--- config.mk ---
export PLATFORM = asap7
export DESIGN_NAME = keypad_emulator
export DESIGN_NICKNAME = d
export VERILOG_FILES = /design/src/rtl/keypad_emulator.sv
export SDC_FILE = /design/constraint.sdc
export NUM_CORES = 1
export LEC_CHECK = 0
export BUFFER_PORTS_ARGS = -buffer_cell BUFx2_ASAP7_75t_R
export CAP_MARGIN = 20
export CORE_ASPECT_RATIO = 0.6
export CORE_UTILIZATION = 56
export CORNER = WC
export DETAILED_ROUTE_END_ITERATION = 12
export PLACE_DENSITY_LB_ADDON = 0.12
export SYNTH_ARGS = -nofsm -noshare
export SYNTH_HDL_FRONTEND = slang
export SYNTH_SLANG_ARGS = --single-unit
export TNS_END_PERCENT = 20
--- constraint.sdc ---
# times in ps, capacitances in fF
create_clock -name clk -period 460 [get_ports clk]
set_input_delay 69 -clock clk [delete_from_list [all_inputs] [get_ports clk]]
set_output_delay 69 -clock clk [all_outputs]
set_load 1 [all_outputs]
--- src/rtl/keypad_emulator.sv ---
// keypad_emulator: behavioural stand-in for a 4x4 matrix keypad.
// Accepts one key request at a time over a valid/ready handshake. It holds the
// requested contact closed for HOLD_CYCLES, then open for RELEASE_CYCLES.
// While the contact is closed and the scanner drives the key's row low, the
// key's column is pulled low. The column response is registered, so it
// follows rows one clock later.
// Optional feature: define KEYPAD_BOUNCE_EN to make the contact alternate
// during the first BOUNCE_CYCLES of each phase.
module keypad_emulator #(
  parameter int HOLD_CYCLES    = 1000,
  parameter int RELEASE_CYCLES = 1000,
  parameter int BOUNCE_CYCLES  = 8
) (
  input  logic       clk,
  input  logic       reset,      // synchronous, active-low
  input  logic       key_valid,
  input  logic [3:0] key_code,   // [3:2] row, [1:0] column
  output logic       key_ready,
  input  logic [3:0] rows,       // active-low row drive from the scanner
  output logic [3:0] cols,       // active-low column sense, idle 4'b1111
  output logic       busy,
  output logic       done
);

  // Counter sized for the longest phase (or bounce window) so it never wraps.
  localparam int MAX_HR  = (HOLD_CYCLES > RELEASE_CYCLES) ? HOLD_CYCLES : RELEASE_CYCLES;
  localparam int MAX_ALL = (MAX_HR > BOUNCE_CYCLES) ? MAX_HR : BOUNCE_CYCLES;
  localparam int CW      = $clog2(MAX_ALL) + 1;

  localparam logic [CW-1:0] HOLD_LAST    = CW'(HOLD_CYCLES - 1);
  localparam logic [CW-1:0] RELEASE_LAST = CW'(RELEASE_CYCLES - 1);

  typedef enum logic [1:0] {
    ST_IDLE    = 2'd0,
    ST_PRESS   = 2'd1,
    ST_RELEASE = 2'd2
  } state_t;

  state_t          state_q;
  logic [CW-1:0]   count_q;
  logic [1:0]      row_q;
  logic [1:0]      col_q;
  logic            ready_q;
  logic            busy_q;
  logic            done_q;
  logic [3:0]      cols_q;

  logic            contact_d;
  logic            row_driven_d;
  logic [3:0]      cols_d;

  // Contact level for the current cycle; derived from phase and phase counter.
  always_comb begin
    contact_d = 1'b0;
    case (state_q)
      ST_PRESS: begin
        contact_d = 1'b1;
`ifdef KEYPAD_BOUNCE_EN
        // Bouncing make: closed on even counts, open on odd counts.
        if ((count_q < CW'(BOUNCE_CYCLES)) && count_q[0]) begin
          contact_d = 1'b0;
        end
`endif
      end
      ST_RELEASE: begin
        contact_d = 1'b0;
`ifdef KEYPAD_BOUNCE_EN
        // Bouncing break: open on even counts, closed on odd counts.
        if ((count_q < CW'(BOUNCE_CYCLES)) && count_q[0]) begin
          contact_d = 1'b1;
        end
`endif
      end
      default: contact_d = 1'b0;
    endcase
  end

  // Only the latched row matters; other driven rows are ignored.
  assign row_driven_d = ~rows[row_q];

  // Each column goes low only when it is the latched column and the key is
  // both closed and scanned. At most one column can be low at a time.
  generate
    for (genvar gi = 0; gi < 4; gi++) begin : g_col
      assign cols_d[gi] = ~(contact_d && row_driven_d && (col_q == 2'(gi)));
    end
  endgenerate

  // Press/release sequencer with registered handshake and status outputs.
  always_ff @(posedge clk) begin
    if (!reset) begin
      state_q <= ST_IDLE;
      count_q <= '0;
      row_q   <= '0;
      col_q   <= '0;
      ready_q <= 1'b1;
      busy_q  <= 1'b0;
      done_q  <= 1'b0;
    end else begin
      done_q <= 1'b0;
      case (state_q)
        ST_IDLE: begin
          if (key_valid && ready_q) begin
            row_q   <= key_code[3:2];
            col_q   <= key_code[1:0];
            count_q <= '0;
            state_q <= ST_PRESS;
            ready_q <= 1'b0;
            busy_q  <= 1'b1;
          end
        end
        ST_PRESS: begin
          if (count_q == HOLD_LAST) begin
            count_q <= '0;
            state_q <= ST_RELEASE;
          end else begin
            count_q <= count_q + 1'b1;
          end
        end
        ST_RELEASE: begin
          if (count_q == RELEASE_LAST) begin
            count_q <= '0;
            state_q <= ST_IDLE;
            ready_q <= 1'b1;
            busy_q  <= 1'b0;
            done_q  <= 1'b1;
          end else begin
            count_q <= count_q + 1'b1;
          end
        end
        default: begin
          count_q <= '0;
          state_q <= ST_IDLE;
          ready_q <= 1'b1;
          busy_q  <= 1'b0;
        end
      endcase
    end
  end

  // Register the column response. This gives a one-cycle lag from rows and contact.
  always_ff @(posedge clk) begin
    if (!reset) begin
      cols_q <= 4'b1111;
    end else begin
      cols_q <= cols_d;
    end
  end

  assign key_ready = ready_q;
  assign busy      = busy_q;
  assign done      = done_q;
  assign cols      = cols_q;

endmodule

==> results.md, run 1 <==
* Clock-pin slew on the worst setup and hold paths at 61 ps
* Largest net degree at the start of global routing at 18
* Status: complete, no violations
* Final core utilization at 0.6916
* I/O Buffers at 17
* Clock Tree Buf Depth at 2
* Main area contributors after synthesis: DFFHQNx1 (44%), OA211x2 (5.9%), INVx1 (5.8%)
* Vias in the first global route at 995
* FF-to-FF Start: key_ready$_SDFFE_PN1P_
* Clk pwr share at 0.243
* Hold WS at approximately 35 ps
* Routability congestion estimate at 0.5063
* Fin crit period at 401.1 ps
* Flops & latches, synth at 24
* R2R Path End: count_q[6]$_SDFFE_PN0P_
* Data required, critical path at between 500 and 600 ps
* Clock sink count at 24
* Psw at approximately 0.022 mW
* Crit path kind: reg -> reg
* Grt ovf at 0
* CP max stage cell: DFFHQNx1
* 1st-pass router iterations at 3
* Die area at about 54 µm²
* Mean routed wirelength per cell at 1.419 µm
* Vias/cell at ~6.2
* Max Slew Vio Count at 0
* Area growth from synthesis to layout at 12.54%
* CTS tree: done
* Startpoint Class: flop
* Post-Synthesis Cells at ~120
* Critical Path End Type: flop
* Worst Skew at 8.769 ps
* Hold Startpoint: key_code[2]
* Global Route Usage Sum at 0.05877
* First-pass GRT wire length at a little under 400 µm
* Levels on crit path at 4
* R2R setup slack at 59 ps
* Initial DRC Count at 8
* Sequential Power Share at 0.617
* Library cell with the largest summed area after synthesis: DFFHQNx1
* Fmax at ~2.5 GHz
* DRC Markers at 0
* Hold crit path type: in -> reg
* Worst-margin pin slew at between 80 and 90 ps
* RSZ-0062 raised after global routing: false
* CP endpoint: count_q[6]$_SDFFE_PN0P_
* Slew margin rel. at 0.7342
* DP HPWL at 193.8 µm
* Switching Share at 0.2565
* Family with the most delay on the worst path: simple AND/OR/NAND/NOR gates
* Die width at a little under 9 µm
* Mapped cell area at 15.81 µm²
* Std cell rows at 14
* Number of buffers created by CTS at 3
* Buf+Inv Stages, Crit Path at 0
* Skew-Pair Late Insertion Delay at 74 ps
* Worst R2R Path Depth at 4
* Htree depth at 1
* Crit-path max FO at 10
* Design Area, Final at 17.79 µm²
* Final Hold Viols at 0
* Pre-CTS setup slack at 66.57 ps
* Final setup TNS at 0 ps
* Final period utilization at 0.8721
* Setup-failing EPs final at 0
* Internal Power at 0.06289 mW
* Root Buffer: BUFx2
* Worst vdd ir at 1.221 mV
* Sequential cell area fraction in the yosys report at 0.4428
* Yosys cell types at 25
* Antenna diodes at 0
* Total wire length at about 240 µm
* Max-cap violations at 0
* Post-CTS Hold Buffers at 0
* Via count at 1,030
* CP max stage delay at 115 ps
* CP cell instances: OA211x2 > OR4x1 > XOR2x2 > AND3x2
* Nets at ~150
* DRT antenna net count at 0
* Post_cts resized at 0
* Core Region at between 20 and 30 µm²
* Combinational Power Share at 0.140
* Starting Density at 0.6145
* Synthesized area per cell at between 0.1 and 0.15 µm²
* I/O Pins at 18
* Arrival time of the worst setup path at 455 ps
* Syn. warnings at 1
* Post-CTS Setup Inserts at 0
* Die Ht at approximately 6 µm
* Fraction of layout cells with a size suffix above 1 at 0.3813
* Top cell type's share of synthesized area at 0.4428
* Static Leak at roughly 210 nW
* Placed inst area at 17.50 µm²
* PD cells at roughly 4800 nW/µm²
* CP Launch Point: key_ready$_SDFFE_PN1P_
* Slack of the critical path at 58.86 ps
* Syn nets at 133
## cells in the mapped netlist
cell	n
AND2x2	5
OR2x4	1
AOI221x1	1
OA211x2	8
OR4x2	1
AND4x1	2
AND3x1	6
AO21x1	4
NOR2x1	2
AO221x1	1
XOR2x2	4
OA21x2	2
DFFHQNx1	24
NAND2x1	7
NAND3x1	1
OR2x2	5
INVx1	21
AND5x1	1
AND4x2	3
BUFx2	5
BUFx6f	1
AND3x2	1
OR4x1	2
OR3x1	10
OAI21x1	4
## cells by family (layout without fill, tap and decap cells)
| kind of cell | after synthesis | after routing | synth area share |
|---|---|---|---|
| xor gates and xnor gates | 4 | 4 | 0.04059 |
| buffers and inverters | 27 | 44 | 0.09041 |
| DFF | 24 | 24 | 0.4428 |
| and+or+nand+nor | 47 | 47 | 0.2804 |
| AOI/OAI and AO/OA | 20 | 20 | 0.1458 |
## area by class of cell
cell class,instances,area (µm²)
clock buffers,3,0.2187
clock inverters,1,0.07290
fillers,133,7.932
inverters,21,0.9185
multi-input cells,71,7.377
flip-flops and latches,24,6.998
well taps,28,0.8165
repair buffers,19,1.385
## registers in the layout, summed over array words and instances, names as in the netlist
register   cells
row_q          2
cols           4
busy           1
done           1
col_q          2
state_q        2
key_ready      1
count_q       11
## layer usage
layer  global-route usage  vias to the layer above  wire (µm)
M1                      -                      441          -
M2                 0.1298                      529        102
M3                 0.1076                       45         99
M4                0.03060                       15         22
M5                0.02058                        0         13
M6                      0                        0          0
M7                      0                        -          0
## metrics by stage
step                      power [mW]  instances
final                        0.08487        167
after global routing         0.08735        167
after CTS                    0.08514        167
after detailed placement     0.06633        163
after global placement       0.06609        163
after floorplan              0.06464        122
## layout by cell type (no fill, tap or decap), types with 2 or more instances in the layout
cell	instances
DFFHQNx1	24
BUFx2	22
INVx1	21
OR3x1	10
OA211x2	8
NAND2x1	7
AND3x1	6
OR2x2	5
AND2x2	5
XOR2x2	4
AO21x1	4
OAI21x1	4
AND4x2	3
OR4x1	2
NOR2x1	2
AND4x1	2
OA21x2	2
## how the worst min path moves through the flow
stage / to / slack, ps / cells after the start
after floorplan: busy$_SDFFE_PN0P_ / 80 / 2
after global placement: busy$_SDFFE_PN0P_ / 89 / 1
after CTS: row_q[0]$_SDFFE_PN0P_ / 35 / 2
after detailed placement: busy$_SDFFE_PN0P_ / 91 / 1
after global routing: row_q[0]$_SDFFE_PN0P_ / 30 / 2
final: row_q[0]$_SDFFE_PN0P_ / 35 / 2
## power groups by stage
stage	Clock, mW	Combinational, mW	Sequential (mW)
after floorplan	0	0.0102	0.0544
after global placement	0	0.0118	0.0543
after detailed placement	0	0.0119	0.0544
after CTS	0.0208	0.0120	0.0524
after global routing	0.0223	0.0125	0.0525
final	0.0206	0.0119	0.0524
Power figures use the tool's default switching activity.
==> inputs of run 2 (changes only) <==
--- a/config.mk
+++ b/config.mk
@@ -5,13 +5,14 @@
 export SDC_FILE = /design/constraint.sdc
 export NUM_CORES = 1
 export LEC_CHECK = 0
+export ABC_AREA = 1
 export BUFFER_PORTS_ARGS = -buffer_cell BUFx2_ASAP7_75t_R
 export CAP_MARGIN = 20
 export CORE_ASPECT_RATIO = 0.6
-export CORE_UTILIZATION = 56
+export CORE_UTILIZATION = 58
 export CORNER = WC
 export DETAILED_ROUTE_END_ITERATION = 12
-export PLACE_DENSITY_LB_ADDON = 0.12
+export PLACE_DENSITY = 0.87
 export SYNTH_ARGS = -nofsm -noshare
 export SYNTH_HDL_FRONTEND = slang
 export SYNTH_SLANG_ARGS = --single-unit
==> results.md, run 2 <==
* M2 GRT Util at 0.1643
* Most frequent cells in the layout: INVx1 (27), DFFHQNx1 (24), NAND2x1 (21)
* Root Buffer: BUFx2
* Largest net degree at the start of global routing at 15
* Top Usage Layer GRT: M2
* Antenna diodes at 0
* Max-cap violations at 0
* 1st-pass router iterations at 2
* Data required, critical path at 517 ps
* CP max stage delay at 127 ps
* Arrival time of the worst setup path at 445 ps
* Critical Path End Type: flop
* Flops & latches, synth at 24
* Worst vdd ir at 1.155 mV
* Post-Place Cells at 209
* Crit path kind: reg -> reg
* Final period utilization at 0.8426
* Post-Synthesis Cells at 163
* Mapped cell area at 20.31 µm²
* Skew-Pair Late Insertion Delay at 78 ps
* Routing usage on M3 at 0.1288
* Max reg flops at 11
* Final setup TNS at 0 ps
* Final Hold Viols at 0
* Initial DRC Count at 16
* DP HPWL at between 200 and 300 µm
* Die Ht at ~6.6 µm
* RSZ-0062 raised after global routing: false
* Syn nets at 174
* CP cell instances: NAND2x2 > NOR2x2 > INVx1 > NAND2x1 > XNOR2x2 > NOR2x1
* Design Area, Final at between 20 and 25 µm²
* Worst-margin pin slew at 129.6 ps
* Yosys cell types at 23
* Crit-path max FO at 11
* Clock-pin slew on the worst setup and hold paths at 69 ps
* DR WL M3 at approximately 150 µm
* Sequential cell area fraction in the yosys report at 0.3446
* Number of buffers created by CTS at 3
* Synthesized area per cell at 0.1246 µm²
* Mean routed wirelength per cell at 1.531 µm
* Status: complete, no violations
* DRC Markers at 0
* Post-CTS Hold Buffers at 0
* Global Route Usage Sum at 0.07135
* Main area contributors after synthesis: DFFHQNx1 (34%), NAND2x1 (9.0%), OAI21x1 (6.3%)
* Core Region at 32.66 µm²
* Reg with most FFs: count_q
* Prevailing post-synth register cell: DFFHQNx1
* M2 Wirelength at approximately 130 µm
* Routability congestion estimate at 0.5331
* Library cell with the largest summed area after synthesis: DFFHQNx1
* I/O Pins at 18
* Most frequent cells after synthesis: INVx1 (27), DFFHQNx1 (24), NAND2x1 (21), NOR2x1 (13)
* Startpoint Class: flop
* Die area at 63.45 µm²
* Fmax at around 2.6 GHz
* DRT antenna net count at 0
* CP max stage cell: DFFHQNx1
* Grt ovf at 0
* Hold crit path type: in -> reg
* Total wire length at 326 µm
* Ys async rst share at 0
* CTS tree: done
* Filler cells at around 160
* Vias/cell at 6.347
* Clock Tree Buf Depth at 2
* Htree depth at 1
* PD cells at 4073 nW/µm²
* Post-CTS Setup Inserts at 0
* Slew margin rel. at 0.5950
* Starting Density at 0.6219
* Most common cell after layout, fill and taps aside: INVx1
* M4 Wirelength at roughly 35 µm
* Post_cts resized at 0
* Max Slew Vio Count at 0
* Fraction of layout cells with a size suffix above 1 at 0.3260
* Area growth from synthesis to layout at 10.62%
* Fin crit period at 387.6 ps
* Hold WS at around 16 ps
* Std cell rows at 16
* GR Util M4 at 0.02994
* First-pass GRT wire length at around 560 µm
* Pwr Total at approximately 0.09 mW
* Vias in the first global route at 1,276
* Die width at 9.639 µm
* Via count at 1,352
* Top cell type's share of synthesized area at 0.3446
* Worst Skew at between 10 and 15 ps
* Static Leak at roughly 250 nW
* Placed inst area at approximately 22 µm²
* Finished Layout Cells at 213
* Top-count cell post-synth: INVx1
* Setup-failing EPs final at 0
* Syn. warnings at 1
* Clock sink count at 24
* Nets at ~190
* I/O Buffers at 17
-- run 2: path summary, 6_finish.rpt --
check                                from                      end  slack, ps  depth (start not counted)
hold reg to reg         busy$_SDFFE_PN0P_        busy$_SDFFE_PN0P_         96                          3
setup reg to reg  state_q[0]$_SDFFE_PN0P_  count_q[3]$_SDFFE_PN0P_         72                          6
hold / removal                key_code[0]    col_q[0]$_SDFFE_PN0P_         16                          2
setup / recovery  state_q[0]$_SDFFE_PN0P_  count_q[3]$_SDFFE_PN0P_         72                          6
-- run 2: metal layers --
layer	share of wire	vias up
M1	-	541
M2	0.40	710
M3	0.45	83
M4	0.11	18
M5	0.040	0
M6	0	0
M7	0	-
-- run 2: cells by family after synthesis --
group           after synthesis  synth area share
flops                        24            0.3446
xor+xnor                      2           0.01579
compound gates               36            0.1989
buf+inv                      34           0.08471
simple gates                 67            0.3561
-- run 2: final cells by class --
cell class,count,area [µm²],share of cell area
Clock buffer,3,0.2187,0.009734
Clock inverter,1,0.07290,0.003245
Inverter,31,1.414,0.06295
Multi-Input combinational cell,105,11.59,0.5159
Sequential cell,24,6.998,0.3115
Tap cell,32,0.9331,0.04153
Timing Repair Buffer,17,1.239,0.05516
-- run 2: worst max-delay path: cells and delay by family (launching register included) --
kind | cells | cell delay, ps
buffers and inverters | 1 | 43
xor gates and xnor gates | 1 | 59
DFF | 1 | 127
and+or+nand+nor | 4 | 137
-- run 2: per-stage QoR --
| stage | util | setup slack [ps] |
|---|---|---|
| floorplan | - | 127.0 |
| global placement | 0.6790 | 91.36 |
| detailed placement | 0.6790 | 83.19 |
| CTS | 0.6879 | 74.18 |
| global route | 0.6879 | 59.47 |
| finish | 0.6879 | 72.41 |
-- run 2: power breakdown --
group	total [mW]	switching [mW]	internal, mW
sequential	0.0531	0.00190	0.0511
clock	0.0214	0.0153	0.00608
combinational	0.0170	0.00990	0.00696
==> inputs of run 3 (changes only) <==
--- a/config.mk
+++ b/config.mk
@@ -9,10 +9,10 @@
 export BUFFER_PORTS_ARGS = -buffer_cell BUFx2_ASAP7_75t_R
 export CAP_MARGIN = 20
 export CORE_ASPECT_RATIO = 0.6
-export CORE_UTILIZATION = 58
+export CORE_UTILIZATION = 52
 export CORNER = WC
 export DETAILED_ROUTE_END_ITERATION = 12
-export PLACE_DENSITY = 0.87
+export PLACE_DENSITY = 0.83
 export SYNTH_ARGS = -nofsm -noshare
 export SYNTH_HDL_FRONTEND = slang
 export SYNTH_SLANG_ARGS = --single-unit
==> constraint.sdc (replaced) <==
# times in ps, capacitances in fF
create_clock -name clk -period 330 [get_ports clk]
set_input_delay 49.5 -clock clk [delete_from_list [all_inputs] [get_ports clk]]
set_output_delay 49.5 -clock clk [all_outputs]
set_load 1 [all_outputs]
==> results.md, run 3 (synthesis results as in run 2) <==
* Final setup TNS at -6.085 ps
* Max reg flops at 11
* Fraction of layout cells with a size suffix above 1 at 0.4300
* Pwr Total at 0.1326 mW
* Buf+Inv Stages, Crit Path at 1
* Slack of the critical path at -4.386 ps
* Worst R2R Path Depth at 6
* Setup-failing EPs final at 2
* Global Route Usage Sum at 0.06689
* Die width at slightly above 10 µm
* R2R setup slack at -4 ps
* Htree depth at 1
* Pre-CTS setup slack at -8.147 ps
* R2R Path End: count_q[3]$_SDFFE_PN0P_
* Post-Place Cells at 227
* Worst Skew at 9.323 ps
* Worst-margin pin slew at 117.5 ps
* CTS tree: done
* Root Buffer: BUFx2
* CP cell instances: NAND2x2 > NOR2x2 > INVx2 > NAND2x1 > XNOR2x2 > NOR2x1
* Starting Density at 0.5537
* Largest net degree at the start of global routing at 15
* DP HPWL at 276.7 µm
* Core Region at 36.68 µm²
* Hold WS at around 13 ps
* Area growth from synthesis to layout at 21.46%
* Startpoint Class: flop
* Via count at 1,417
* PD cells at 5374 nW/µm²
* FF-to-FF Start: state_q[1]$_SDFFE_PN0P_
* RSZ-0062 raised after global routing: true
* Fin crit period at about 330 ps
* Crit-path max FO at 5
* Family with the most delay on the worst path: flip-flops
* Hold crit path type: in -> reg
* Die Ht at 6.841 µm
* Std cell rows at 17
* Slew margin rel. at 0.6329
* Mean routed wirelength per cell at 1.394 µm
* Routability congestion estimate at 0.5269
* Skew-Pair Late Insertion Delay at roughly 76 ps
* Static Leak at slightly below 300 nW
* Nets at ~220
* Clock Tree Buf Depth at 2
* Hold Startpoint: reset
* Final period utilization at 1.013
* Most common cell after layout, fill and taps aside: BUFx2
* Max-cap violations at 0
* DRC Markers at 0
* I/O Pins at 18
* Min-Delay Endpoint: count_q[3]$_SDFFE_PN0P_
* 1st-pass router iterations at 2
* DRT antenna net count at 0
* Antenna diodes at 0
* Number of buffers created by CTS at 3
* Total wire length at 336 µm
* Clock sink count at 24
* Initial DRC Count at 21
* Die area at 68.88 µm²
* CP max stage cell: DFFHQNx1
* Max Slew Vio Count at 0
* Reg with most FFs: count_q
* Grt ovf at 0
* Filler cells at 184
* Status: finished, violations left
* Arrival time of the worst setup path at 390 ps
* Fmax at 2.991 GHz
* Crit path kind: reg -> reg
* Hold path depth at 3
* I/O Buffers at 17
* CP max stage delay at 117 ps
* Clock-pin slew on the worst setup and hold paths at 69 ps
* First-pass GRT wire length at approximately 600 µm
* Finished Layout Cells at 241
* Data required, critical path at just under 400 ps
* Most frequent cells in the layout: BUFx2 (43), INVx1 (25), DFFHQNx1 (24)
* Failing checks: negative setup slack
* Vias in the first global route at 1,420
* Worst vdd ir at between 2 and 2.5 mV
* Vias/cell at 5.880
* Critical Path End Type: flop
* Final Hold Viols at 0
## run 3: cell count changes in the layout (fill, tap and decap cells not counted)
cell,previous run,this run
BUFx6f,0,1
BUFx2,20,43
NAND2x2,5,6
INVx2,4,6
NAND2x1,21,20
NOR2x2,6,7
NOR2x1,13,12
BUFx3,0,2
INVx1,27,25
## run 3: area by class of cell
cell class,count,area (µm²),area share
multi-input combinational,105,11.71,0.4746
sequential,24,6.998,0.2837
timing repair buffer,43,3.237,0.1312
inverter,31,1.443,0.05851
tap,34,0.9914,0.04019
clock buffer,3,0.2187,0.008865
clock inverter,1,0.07290,0.002955
## run 3: through the flow
stage	util	area [µm²]
after floorplan	-	20.31
after global placement	0.6379	23.40
after detailed placement	0.6379	23.40
after CTS	0.6709	24.61
after global routing	0.6725	24.67
final	0.6725	24.67
## run 3: worst register-to-register path, stage by stage (launching register included)
cell	delay (ps)
DFFHQNx1	117
NAND2x2	28
NOR2x2	43
INVx2	26
NAND2x1	26
XNOR2x2	59
NOR2x1	17
## run 3: timing repair
action / 4_1_cts / 5_1_grt
endpoints found under the setup margin: 10 / 14
endpoints found under the hold margin: 4 / 0
gates resized for setup: 6 / 3
pin swaps: 8 / 8
hold buffers: 4 / 0
setup buffers: 6 / 0
## run 3: report_power, final
group | internal [mW] | switching [mW]
registers | 0.0713 | 0.00211
logic | 0.0133 | 0.0155
clock network | 0.00850 | 0.0216
total | 0.0931 | 0.0392
## run 3: routing by layer
metal / wire [µm] / up-vias / GRT usage
M7: 0 / - / 0
M6: 0 / 0 / 0
M5: 11 / 0 / 0.01645
M4: 27 / 13 / 0.02910
M3: 152 / 55 / 0.1247
M2: 145 / 756 / 0.1567
M1: - / 593 / -
## run 3: worst max path at each step
| stage | from | end | slack (ps) | depth (start not counted) |
|---|---|---|---|---|
| floorplan | state_q[0]$_SDFFE_PN0P_ | count_q[8]$_SDFFE_PN0P_ | -3 | 8 |
| global placement | state_q[0]$_SDFFE_PN0P_ | count_q[9]$_SDFFE_PN0P_ | -2 | 7 |
| detailed placement | state_q[1]$_SDFFE_PN0P_ | count_q[2]$_SDFFE_PN0P_ | -8 | 5 |
| CTS | state_q[0]$_SDFFE_PN0P_ | count_q[6]$_SDFFE_PN0P_ | -3 | 7 |
| global route | state_q[0]$_SDFFE_PN0P_ | count_q[3]$_SDFFE_PN0P_ | -19 | 7 |
| finish | state_q[1]$_SDFFE_PN0P_ | count_q[3]$_SDFFE_PN0P_ | -4 | 6 |
